`src/rtl/elastic_pipe_reg.sv`:
```
// Elastic pipeline register: one- or two-entry FIFO stage with a halt sideband and a stall counter.
// Latency: one cycle from an accepted in_* entry to out_*; no combinational in_data->out_data path.
// Backpressure: SKID=0 in_ready = empty | out_ready (comb); SKID=1 in_ready is a flop = "room after this edge".
//
// Ports:
//   CLK, RST                 clock, synchronous active-high reset
//   in_valid/in_data/in_halt upstream entry; in_ready accepts it
//   out_valid/out_data/out_halt head entry; out_ready accepts it
//   flush                    drop everything held plus the incoming entry (halt exception keeps a marker)
//   occupancy                entries currently held
//   stall_cnt / stall_clr    saturating count of cycles the head waits on out_ready; synchronous clear
module elastic_pipe_reg #(
  parameter int WIDTH = 32,
  parameter int SKID  = 1,
  parameter int CNT_W = 16
) (
  input  logic             CLK,
  input  logic             RST,
  input  logic             in_valid,
  input  logic [WIDTH-1:0] in_data,
  input  logic             in_halt,
  output logic             in_ready,
  output logic             out_valid,
  output logic [WIDTH-1:0] out_data,
  output logic             out_halt,
  input  logic             out_ready,
  input  logic             flush,
  output logic [1:0]       occupancy,
  output logic [CNT_W-1:0] stall_cnt,
  input  logic             stall_clr
);

  // Slot 0 is always the head; slot 1 only holds an entry when occupancy is 2.
  logic [WIDTH-1:0] data_q [2];
  logic [WIDTH-1:0] data_d [2];
  logic [1:0]       halt_q, halt_d;
  logic [1:0]       occ_q, occ_d;
  logic             rdy_q, rdy_d;
  logic [CNT_W-1:0] cnt_q, cnt_d;

  logic push, pop;

  // Outputs are gated by occupancy so an empty stage presents all zeros
  // regardless of stale slot contents.
  assign out_valid = (occ_q != 2'd0);
  assign out_data  = out_valid ? data_q[0] : '0;
  assign out_halt  = out_valid & halt_q[0];
  assign occupancy = occ_q;
  assign stall_cnt = cnt_q;

  // SKID=1: registered ready, forced low while reset is held so nothing is
  // accepted before the first post-reset edge has computed it.
  assign in_ready = (SKID != 0) ? (rdy_q & ~RST) : ((occ_q == 2'd0) | out_ready);

  assign push = in_valid & in_ready;
  assign pop  = out_valid & out_ready;

  always_comb begin
    occ_d  = occ_q;
    data_d = data_q;
    halt_d = halt_q;
    if (flush) begin
      // Flush wins over any transfer; a halting entry leaves a zero-payload
      // halt marker behind so downstream still sees the halt.
      occ_d = 2'd0;
      if (in_valid && in_halt) begin
        occ_d     = 2'd1;
        data_d[0] = '0;
        halt_d[0] = 1'b1;
      end
    end else begin
      case (occ_q)
        2'd0: begin
          if (push) begin
            data_d[0] = in_data;
            halt_d[0] = in_halt;
            occ_d     = 2'd1;
          end
        end
        2'd1: begin
          if (push && pop) begin
            // Head leaves, newcomer takes its place.
            data_d[0] = in_data;
            halt_d[0] = in_halt;
          end else if (pop) begin
            occ_d = 2'd0;
          end else if (push) begin
            data_d[1] = in_data;
            halt_d[1] = in_halt;
            occ_d     = 2'd2;
          end
        end
        default: begin
          // Full: in_ready is low, so only a pop can happen.
          if (pop) begin
            data_d[0] = data_q[1];
            halt_d[0] = halt_q[1];
            occ_d     = 2'd1;
          end
        end
      endcase
    end
  end

  assign rdy_d = (occ_d < 2'd2);

  always_comb begin
    cnt_d = cnt_q;
    if (stall_clr) begin
      cnt_d = '0;
    end else if (out_valid && !out_ready && !flush && (cnt_q != {CNT_W{1'b1}})) begin
      cnt_d = cnt_q + CNT_W'(1);
    end
  end

  always_ff @(posedge CLK) begin
    if (RST) begin
      occ_q  <= 2'd0;
      data_q <= '{default: '0};
      halt_q <= 2'b00;
      rdy_q  <= 1'b0;
      cnt_q  <= '0;
    end else begin
      occ_q  <= occ_d;
      data_q <= data_d;
      halt_q <= halt_d;
      rdy_q  <= rdy_d;
      cnt_q  <= cnt_d;
    end
  end

endmodule
```
`config.mk`:
```
export PLATFORM = ihp-sg13g2
export DESIGN_NAME = elastic_pipe_reg
export DESIGN_NICKNAME = d
export VERILOG_FILES = /design/src/rtl/elastic_pipe_reg.sv
export SDC_FILE = /design/constraint.sdc
export NUM_CORES = 1
export LEC_CHECK = 0
export BUFFER_PORTS_ARGS = -buffer_cell sg13g2_buf_2
export CORE_MARGIN = 22
export CORE_UTILIZATION = 40
export DETAILED_ROUTE_END_ITERATION = 7
export PLACE_DENSITY = 0.62
export SYNTH_ARGS = -nofsm -noshare
export SYNTH_HDL_FRONTEND = slang
export SYNTH_SLANG_ARGS = --single-unit
```
`constraint.sdc`:
```
create_clock -name CLK -period 1.1 [get_ports CLK]
set_input_delay 0.22 -clock CLK [delete_from_list [all_inputs] [get_ports CLK]]
set_output_delay 0.22 -clock CLK [all_outputs]
set_load 0.02 [all_outputs]
```
-- Word level (Yosys, flattened, before mapping)
Index checks and enable logic that the tools add are counted.
W data, S select, Z words.
- output and inout bits: 53
- logic and storage cells: 56
- bits in registers: 85
- reduce and logical (&&, ||, !) cells: 13
- add/sub/neg operators: 1
- bitwise logic cells: 8
- equality and inequality tests: 5
- muxes and demuxes: 21
- $lt $le $gt $ge: 1
- operators with widths (operator ; count):
    $mux W32 ; 6
    $pmux W32 S2 ; 1
    $add A16 B1 Y16 const B ; 1
    $ne A16 B16 Y1 const B ; 1
    $mux W2 ; 6
    $mux W1 ; 6
    $ne A3 B3 Y1 const B ; 2
    $logic_and A1 B1 Y1 ; 5
    $reduce_and A5 Y1 ; 1
    $and A1 B1 Y1 ; 4
    $not A1 Y1 ; 4
    $pmux W2 S2 ; 1
    $reduce_and A4 Y1 ; 1
    $reduce_bool A4 Y1 ; 1
    $eq A2 B1 Y1 const B ; 1
    $logic_not A1 Y1 ; 2
    $logic_not A2 Y1 ; 1
    $lt A2 B2 Y1 const B ; 1
    $ne A2 B1 Y1 const B ; 1
    $pmux W1 S2 ; 1
    $reduce_bool A2 Y1 ; 1
    $reduce_or A2 Y1 ; 1

-- Depth between registers and ports, before layout
Gate-level depths: netlist (run 1).
- depth after elaboration: 9
- depth in mapped cells: 8
- mapped depth without buffers: 4

-- Worst setup path before layout (run 1)
No wires, ideal clock.
- path kind: reg-to-output
- from: reg occ_q[0] (netlist: occupancy[0])
- to: out out_data[22]
- stages on the path, launching flop included: 6
- data arrival time: 0.918 ns
- required time: 0.880 ns
- setup slack: -0.038 ns
- cells stage by stage: dfrbpq_1 or2_1 buf_4 buf_2 buf_1 and2_1
- cells in the longest elaborated chain, start to end: 2
- RTL lines (what ; line ; RTL):
    start, declared ; 37 ; logic [1:0] occ_q, occ_d;
    start signal, assigned ; 118 ; occ_q <= 2'd0;
    start signal, assigned ; 124 ; occ_q <= occ_d;
    $reduce_bool A2 Y1 ; 45 ; assign out_valid = (occ_q != 2'd0);
    named net out_valid ; 23 ; output logic out_valid,
    $mux W32 ; 46 ; assign out_data = out_valid ? data_q[0] : '0;
    end, declared ; 24 ; output logic [WIDTH-1:0] out_data,
The timed path passes the listed nets, and every way through them passes these cells.

-- Worst setup path after layout (run 1)
- from: reg occ_q[0] (netlist: occupancy[0])
- to: out out_data[24]
- cells in the longest elaborated chain, start to end: 2
- RTL lines (what ; line):
    $reduce_bool A2 Y1 ; 45
    $mux W32 ; 46
Every way passes these cells.

==> results of run 1 <==
==> final timing paths <==
| kind | start | endpoint | slack (ns) | depth (start not counted) |
|---|---|---|---|---|
| setup reg to reg | occupancy[0] | data_q[52] | -0.11 | 8 |
| hold / removal | in_data[31] | data_q[31] | 0.09 | 3 |
| hold reg to reg | data_q[28] | data_q[28] | 0.29 | 2 |
| setup / recovery | occupancy[0] | out_data[24] | -0.15 | 6 |
==> power groups by stage <==
stage               clock network (W)  logic, W  registers [W]
finish                        0.00329  0.000416        0.00422
floorplan                           0  0.000199        0.00426
global route                  0.00348  0.000455        0.00422
global placement                    0  0.000331        0.00426
CTS                           0.00334  0.000395        0.00422
detailed placement                  0  0.000336        0.00426
==> placed cells by master (no fill, tap or decap), types with 5 or more instances in the layout <==
| cell | instances |
|---|---|
| nand2_1 | 54 |
| nand2_2 | 18 |
| nand3b_1 | 66 |
| buf_16 | 25 |
| nor2_1 | 14 |
| dfrbpq_2 | 7 |
| a21oi_1 | 62 |
| nand3_1 | 5 |
| mux2_1 | 39 |
| and2_1 | 37 |
| buf_8 | 51 |
| tiehi | 85 |
| buf_1 | 61 |
| dfrbpq_1 | 78 |
| a21oi_2 | 12 |
| buf_4 | 6 |
| and4_1 | 6 |
| buf_2 | 84 |
| inv_1 | 17 |
| o21ai_1 | 8 |
| and3_1 | 5 |
| nor2b_1 | 6 |
==> metal layers <==
layer   global-route usage, %  share of wire [%]  up-vias
Metal5                      0                  0        -
Metal4                      0                2.3        0
Metal3                   10.3                 40       56
Metal2                   18.5                 57     1828
Metal1                      -                  -     2261
==> flip-flops by register name (all words and copies together) (netlist names) <==
signal and cells:
stall_cnt 16, halt_q 2, data_q 64, occupancy 2, rdy_q 1
==> stage by stage <==
step	power, W	setup TNS, ns	utilization (%)	cell area (um2)
2_1_floorplan	0.00445	0	-	9200
3_3_place_gp	0.00459	-10.35	50.0	10500
5_1_grt	0.00815	-14.62	59.7	12600
6_report	0.00792	-8.33	59.7	12600
4_1_cts	0.00795	-8.69	58.0	12200
3_5_place_dp	0.00459	-13.32	50.0	10500
==> layout make-up <==
type / instances / area, um2
fill: 1099 / 8480
sequential: 85 / 4180
multi-input combinational: 365 / 4040
timing repair buffer: 206 / 2850
clock buffer: 21 / 778
tie: 85 / 617
clock inverter: 11 / 59.9
inverter: 6 / 32.7
==> worst register-to-register path: stages, from the launching register on <==
cell and delay (ns):
dfrbpq_2 0.18, or2_1 0.12, buf_1 0.08, a221oi_1 0.19, buf_2 0.17, buf_8 0.11
buf_16 0.08, nand3b_1 0.08, a21oi_1 0.07
==> kinds of logic after synthesis <==
group                  synth area share [%]
buffers and inverters                  6.62
multiplexers                           8.24
other                                0.0845
AND/OR/NAND/NOR                        27.2
flip-flops                             48.5
AO/OA/AOI/OAI                          9.32
==> repair_timing <==
action                                  4_1_cts  5_1_grt
gates resized for setup                      86       40
pin swaps                                    10       21
endpoints found under the setup margin       99      115
hold buffers                                  0        0
setup buffers                                12        8
==> results.txt, run 1 <==
status -> finished, violations left
failing checks -> fanout limit, setup timing
Max Cap Viol -> 0
DR vias/cell -> 5.32
total gr overflow -> 0
commonest cells in the netlist -> dfrbpq_1, a21oi_1, nand2_1
crit start category -> flop
critical path buffer and inverter count -> 4
Post-Route Skew -> 0.0255 ns
Root Buffer -> buf_8
Clock Pin Slew Worst Setup and Hold Paths -> 0.03 ns
final setup violating endpoints -> 113
first-pass GRT wire length -> 29100 um
Leak -> 633 nW
gpl congestion -> 0.498
crit path max fanout -> 8
Setup Crit Path Kind -> reg2out
Core Area -> 21000 um2
switching power -> 0.00125 W
Sink Count -> 85
final WL -> 18800 um
count of different cell masters after synthesis -> 28
CP Capture Type -> output port
IO Port Bufs -> 91
final hold vios -> 0
most common cell in the netlist -> dfrbpq_1
Tap Count -> 0
Max transition margin -> 91.1%
CP max stage cell -> dfrbpq_2
slowest stage delay, CP -> 0.18 ns
post-route ant nets -> 0
Primary FF master, synth -> dfrbpq_1
max-fanout violation count -> 1
worst skew pair latency -> 0.31 ns
FP Rows -> 38
CP Cell Sequence -> or2_1, buf_8, buf_16, buf_16, and2_2, buf_8
initial antenna violation count -> 0
Final min period -> 1.25 ns
Slew Limit Fails -> 0
RSZ-0062 raised after global routing -> true
vias in the first global route -> 4392
share of power burned in registers -> 53.2%
Hold WS -> 0.0855 ns
# IOs -> 92
largest net degree at the start of global routing -> 17
maximum clock path buffer count -> 2
Pwr Density -> 631 nW/um2
Slew @ Worst Pin -> 0.223 ns
all-layer global routing usage -> 6.97%
dominant cells by area after synthesis -> dfrbpq_1, nand3b_1, mux2_1, a21oi_1, nand2_1
WP data required -> 0.88 ns
WL Metal2 -> 10800 um
DIE AREA -> 36300 um2
WL Metal4 -> 431 um
DR DRC count -> 0
Gate power share -> 5.2%
Cells after DPL -> 728
number of nets in the layout -> 805
Wirelength per Cell -> 24.2 um
area leader, netlist -> dfrbpq_1
Layout Cells excl Fill -> 779
H-tree depth -> 4
Top delay family on crit path -> buffers and inverters
Seq/Total Area, Yosys -> 48.5%
Hold Crit Class -> in2reg
post-route setup slack -> -0.149 ns
routed vias -> 4145
die width -> 190 um
average size of a mapped cell -> 16.9 um2
Clock power frac -> 41.5%
synthesized area -> 8580 um2
ratio of final minimum period to clock period -> 114%
Net Sw Frac -> 15.7%
Worst Path Arrival -> 1.03 ns
layout cell share with drive strength beyond 1 -> 27.3%
synthesized flop and latch total -> 85
YS warnings -> 1
Syn-to-layout area delta -> 46.2%
max frequency -> 800 MHz
Starting Density -> 40.8%
Int Pwr -> 0.00668 W
Peak VDD IR -> 6550 uV
HPWL Detailed -> 14400 um
DRT iter0 DRCs -> 196
Die Span Y -> 190 um
CTS tree -> built
antenna cells -> 0
post-synth top area share -> 48.5%
Place WS -> -0.254 ns
Metal3 wire length -> 7590 um
DR pass1 iterations -> 4
synthesized instance count -> 507
total CTS buffers -> 17
Power figures use the tool's default switching activity.
==> inputs of run 2 (changes only) <==
==> constraint.sdc (replaced) <==
create_clock -name CLK -period 1.1 [get_ports CLK]
set_input_delay 0.165 -clock CLK [delete_from_list [all_inputs] [get_ports CLK]]
set_output_delay 0.165 -clock CLK [all_outputs]
set_load 0.02 [all_outputs]
==> results.txt, run 2 (same netlist as run 1, synthesis figures left out) <==
Worst Path Arrival -> 1.03 ns (about the same)
Tap Count -> 0 (unchanged)
WL Metal4 -> 211 um (was 431 um)
Slew Limit Fails -> 0 (unchanged)
DR DRC count -> 0 (unchanged)
Syn-to-layout area delta -> 46.1% (was 46.2%)
largest net degree at the start of global routing -> 17 (unchanged)
Post-CTS Hold Buffers -> 0 (unchanged)
Wirelength per Cell -> 24.2 um (about the same)
final setup violating endpoints -> 94 (was 113)
Clock Pin Slew Worst Setup and Hold Paths -> 0.03 ns (about the same)
CP Capture Type -> output port (unchanged)
DR vias/cell -> 5.41 (was 5.32)
Starting Density -> 40.8% (unchanged)
worst skew pair latency -> 0.30 ns (was 0.31 ns)
routed vias -> 4142 (was 4145)
vias in the first global route -> 4272 (was 4392)
total gr overflow -> 0 (unchanged)
HPWL Detailed -> 14100 um (was 14400 um)
layout cell share with drive strength beyond 1 -> 30.9% (was 27.3%)
WP data required -> 0.94 ns (was 0.88 ns)
Die Span Y -> 190 um (unchanged)
IO Port Bufs -> 91 (unchanged)
maximum clock path buffer count -> 2 (unchanged)
most common cell after layout, fill and taps aside -> buf_2 (was tiehi)
Pwr Density -> 630 nW/um2 (was 631 nW/um2)
final instance area -> 12500 um2 (was 12600 um2)
Worst Hold Depth -> 3 (unchanged)
Max Cap Viol -> 0 (unchanged)
failing checks -> fanout limit, setup timing (unchanged)
crit path max fanout -> 8 (unchanged)
WL Metal2 -> 10600 um (was 10800 um)
DRT iter0 DRCs -> 156 (was 196)
final WL -> 18500 um (was 18800 um)
ratio of final minimum period to clock period -> 109% (was 114%)
Leak -> 629 nW (was 633 nW)
Post-Route Skew -> 0.00235 ns (was 0.0255 ns)
gpl congestion -> 0.500 (was 0.498)
antenna cells -> 0 (unchanged)
CTS tree -> built (unchanged)
Hold WS -> 0.0525 ns (was 0.0855 ns)
# IOs -> 92 (unchanged)
FP Rows -> 38 (unchanged)
commonest non-fill, non-tap cells in the layout -> buf_2, tiehi, dfrbpq_1, nand3b_1, buf_1 (was tiehi, buf_2, dfrbpq_1, nand3b_1, a21oi_1)
max reg flops -> 64 (unchanged)
final hold vios -> 0 (unchanged)
Sink Count -> 85 (unchanged)
Final min period -> 1.20 ns (was 1.25 ns)
DR pass1 iterations -> 4 (unchanged)
H-tree depth -> 4 (unchanged)
Peak VDD IR -> 12400 uV (was 6550 uV)
all-layer global routing usage -> 6.77% (was 6.97%)
DIE AREA -> 36300 um2 (unchanged)
initial antenna violation count -> 0 (unchanged)
number of nets in the layout -> 792 (was 805)
Top reg by flops -> data_q (unchanged)
Setup Crit Path Kind -> reg2out (unchanged)
reg2reg path depth -> 9 (was 8)
crit start category -> flop (unchanged)
first-pass GRT wire length -> 28000 um (was 29100 um)
post-route setup slack -> -0.0965 ns (was -0.149 ns)
Root Buffer -> buf_8 (unchanged)
Slew @ Worst Pin -> 0.239 ns (was 0.223 ns)
max frequency -> 836 MHz (was 800 MHz)
area post-placement -> 10400 um2 (was 10500 um2)
Pwr Total -> 0.00790 W (was 0.00792 W)
Post-Route Utilization -> 59.6% (was 59.7%)
die width -> 190 um (unchanged)
Core Area -> 21000 um2 (unchanged)
total CTS buffers -> 17 (unchanged)
Hold Crit Class -> in2reg (unchanged)
max-fanout violation count -> 1 (unchanged)
RSZ-0062 raised after global routing -> true (unchanged)
post-route ant nets -> 0 (unchanged)
Metal3 wire length -> 7750 um (was 7590 um)
status -> finished, violations left (unchanged)
Max transition margin -> 90.5% (was 91.1%)
## run 2: changes by cell type in the layout (fill, tap and decap cells not counted), moves of 7 or more
cell     before  now
nand2_1      54   42
buf_1        61   54
nand2_2      18   30
buf_8        51   42
a21oi_2      12   28
a21oi_1      62   46
## run 2: timing repair
item | 4_1_cts | 5_1_grt
pin swaps | 22 | 39
hold endpoints to repair | 0 | 0
endpoints found under the setup margin | 61 | 112
setup buffers | 10 | 5
resized for setup | 57 | 87
## run 2: power breakdown
part	internal, W	switching (W)
Sequential	0.00421	0.00000668
Combinational	0.000205	0.000196
Clock	0.00225	0.00103
Total	0.00666	0.00124
## run 2: path summary, 6_finish.rpt
path | slack [ns] | end | from
worst max-delay path | -0.1 | out_data[7] | occupancy[0]
worst min-delay path | 0.05 | data_q[19] | in_data[19]
worst max register to register | -0.09 | data_q[60] | occupancy[0]
worst min register to register | 0.29 | data_q[8] | data_q[8]
## run 2: area by class of cell
type / instances / area, um2
Fill cell: 1112 / 8490
Inverter: 6 / 34.5
Tie cell: 85 / 617
Clock inverter: 11 / 59.9
Sequential cell: 85 / 4180
Clock buffer: 21 / 778
Timing Repair Buffer: 193 / 2710
Multi-Input combinational cell: 365 / 4160
## run 2: critical path, cell delays in order (launching register included)
cell	delay, ns
dfrbpq_2	0.18
or2_1	0.13
buf_8	0.10
buf_16	0.08
buf_16	0.07
and2_1	0.09
buf_8	0.08
## run 2: stage by stage
stage | setup WS, ns | instances | TNS (ns)
after floorplan | 0.0109 | 591 | 0
after global placement | -0.0586 | 718 | -1.95
after detailed placement | -0.222 | 720 | -4.08
after CTS | -0.103 | 762 | -4.72
after global routing | -0.159 | 766 | -10.84
final | -0.0965 | 766 | -4.36
## run 2: per-layer routing
layer / vias to the layer above / track usage, % / share of wire, %
Metal1: 2235 / - / -
Metal2: 1856 / 17.9 / 57
Metal3: 51 / 10.1 / 42
Metal4: 0 / 0 / 1.1
Metal5: - / 0 / 0
==> inputs of run 3 (changes only) <==
--- a/config.mk
+++ b/config.mk
@@ -8,6 +8,7 @@
 export BUFFER_PORTS_ARGS = -buffer_cell sg13g2_buf_2
 export CORE_MARGIN = 22
 export CORE_UTILIZATION = 40
+export CTS_BUF_LIST = sg13g2_buf_4
 export DETAILED_ROUTE_END_ITERATION = 7
 export PLACE_DENSITY = 0.62
 export SYNTH_ARGS = -nofsm -noshare
==> results.txt, run 3 (same netlist as run 1, synthesis figures left out) <==
most common cell after layout, fill and taps aside -> buf_2 (unchanged)
Root Buffer -> buf_4 (was buf_8)
crit start category -> flop (unchanged)
final hold vios -> 0 (unchanged)
Slew @ Worst Pin -> 0.240 ns (was 0.239 ns)
ratio of final minimum period to clock period -> 109% (about the same)
Hold Crit Class -> in2reg (unchanged)
CP max stage cell -> dfrbpq_2 (unchanged)
Max transition margin -> 90.4% (was 90.5%)
multi-input logic area -> 4300 um2 (was 4160 um2)
FP Rows -> 38 (unchanged)
Register Area -> 4180 um2 (unchanged)
max frequency -> 831 MHz (was 836 MHz)
Top reg by flops -> data_q (unchanged)
DR vias/cell -> 5.41 (about the same)
setup total negative slack -> -4.73 ns (was -4.36 ns)
Max Cap Viol -> 0 (unchanged)
DRT iter0 DRCs -> 154 (was 156)
Core Area -> 21000 um2 (unchanged)
R2R Path End -> data_q[60] (unchanged)
crit-path most repeated cell -> buf_16
max reg flops -> 64 (unchanged)
max-fanout violation count -> 1 (unchanged)
Die Span Y -> 190 um (unchanged)
# IOs -> 92 (unchanged)
Layout Cells excl Fill -> 766 (unchanged)
Leak -> 636 nW (was 629 nW)
Worst Hold Depth -> 3 (unchanged)
commonest non-fill, non-tap cells in the layout -> buf_2, tiehi, dfrbpq_1, nand3b_1, nand2_2 (was buf_2, tiehi, dfrbpq_1, nand3b_1, buf_1)
maximum clock path buffer count -> 2 (unchanged)
die width -> 190 um (unchanged)
final WL -> 18600 um (was 18500 um)
number of nets in the layout -> 792 (unchanged)
fill count -> 1144 (was 1112)
H-tree depth -> 4 (unchanged)
CTS tree -> built (unchanged)
Post-CTS Hold Buffers -> 0 (unchanged)
critical path buffer and inverter count -> 5 (was 4)
CP Cell Sequence -> or2_1, buf_1, a221oi_1, buf_2, buf_8, buf_16, buf_16, nand3b_1, a21oi_1 (was or2_1, buf_8, buf_16, buf_16, and2_1, buf_8)
Post-Route Skew -> 0.00577 ns (was 0.00235 ns)
IO Port Bufs -> 91 (unchanged)
routed vias -> 4145 (was 4142)
Critical R2R Launch -> occupancy[0] (unchanged)
failing checks -> fanout limit, setup timing (unchanged)
Peak VDD IR -> 9490 uV (was 12400 uV)
DR DRC count -> 0 (unchanged)
r2r setup slk -> -0.10 ns (was -0.09 ns)
reg2reg path depth -> 9 (unchanged)
crit path max fanout -> 8 (unchanged)
CP Capture Type -> flop (was output port)
Sink Count -> 85 (unchanged)
DIE AREA -> 36300 um2 (unchanged)
Syn-to-layout area delta -> 42.0% (was 46.1%)
post-route ant nets -> 0 (unchanged)
Wirelength per Cell -> 24.3 um (was 24.2 um)
worst skew pair latency -> 0.29 ns (was 0.30 ns)
total gr overflow -> 0 (unchanged)
Top delay family on crit path -> buffers and inverters (unchanged)
antenna cells -> 0 (unchanged)
Setup Crit Path Kind -> reg2reg (was reg2out)
Slew Limit Fails -> 0 (unchanged)
Clock Pin Slew Worst Setup and Hold Paths -> 0.05 ns (was 0.03 ns)
DR pass1 iterations -> 4 (unchanged)
gpl congestion -> 0.500 (unchanged)
Final min period -> 1.20 ns (about the same)
Tap Count -> 0 (unchanged)
layout cell share with drive strength beyond 1 -> 36.0% (was 30.9%)
Starting Density -> 40.8% (unchanged)
all-layer global routing usage -> 6.61% (was 6.77%)
WP data required -> 1.26 ns (was 0.94 ns)
Hold EP -> data_q[28] (was data_q[19])
final setup violating endpoints -> 75 (was 94)
Place WS -> -0.222 ns (unchanged)
total CTS buffers -> 17 (unchanged)
initial antenna violation count -> 0 (unchanged)
status -> finished, violations left (unchanged)
HPWL Detailed -> 14100 um (unchanged)
largest net degree at the start of global routing -> 17 (unchanged)
Worst Path Arrival -> 1.36 ns (was 1.03 ns)
RSZ-0062 raised after global routing -> true (unchanged)
Pwr Density -> 489 nW/um2 (was 630 nW/um2)
vias in the first global route -> 4229 (was 4272)
worst hold start -> in_data[28] (was in_data[19])
post-route setup slack -> -0.103 ns (was -0.0965 ns)
Cells after DPL -> 720 (unchanged)
first-pass GRT wire length -> 27600 um (was 28000 um)
slowest stage delay, CP -> 0.19 ns (was 0.18 ns)
-- run 3: where the power goes --
part / switching (W) / internal, W / total, W
registers: 0.00000677 / 0.00419 / 0.00420
logic: 0.000205 / 0.000210 / 0.000414
clock network: 0.000740 / 0.000606 / 0.00135
total: 0.000951 / 0.00501 / 0.00596
-- run 3: repair_timing --
action	in CTS	in global routing
setup endpoints to repair	74	112
pin swaps	15	55
cloned	0	0
resized for setup	53	129
setup buffers	8	7
-- run 3: worst max path at each step --
stage | startpoint | to | slack [ns] | cells after the start
after global placement | RST | data_q[14] | -0.06 | 7
after global routing | occupancy[0] | out_data[7] | -0.18 | 6
after detailed placement | RST | data_q[39] | -0.22 | 9
final | occupancy[0] | data_q[60] | -0.10 | 9
after floorplan | occupancy[1] | data_q[45] | 0.01 | 8
after CTS | occupancy[1] | out_data[8] | -0.11 | 6
-- run 3: area by class of cell --
class	count	share of cell area, %
multi-input combinational	365	35.3
inverter	6	0.268
clock inverter	15	0.670
sequential	85	34.3
clock buffer	17	2.02
tie	85	5.06
timing repair buffer	193	22.4
-- run 3: per-layer routing --
layer | routed length [um] | global-route usage, % | vias up
Metal1 | - | - | 2237
Metal2 | 10600 | 17.3 | 1843
Metal3 | 7670 | 10.0 | 65
Metal4 | 318 | 0 | 0
Metal5 | 0 | 0 | -
-- run 3: worst register-to-register path: cells and delay by family (launching register included) --
family | cells | stage delay, ns
compound gates | 2 | 0.22
buf+inv | 5 | 0.45
simple gates | 2 | 0.22
flops | 1 | 0.19
-- run 3: stage by stage --
stage	area (um2)	power, W	utilization, %	hold slack, ns
6_report	12200	0.00596	58.0	0.0483
3_5_place_dp	10400	0.00459	49.6	0.291
5_1_grt	12200	0.00616	58.0	0.0110
3_3_place_gp	10400	0.00459	49.5	0.286
4_1_cts	11400	0.00597	54.0	0.0280
2_1_floorplan	9200	0.00445	-	0.271
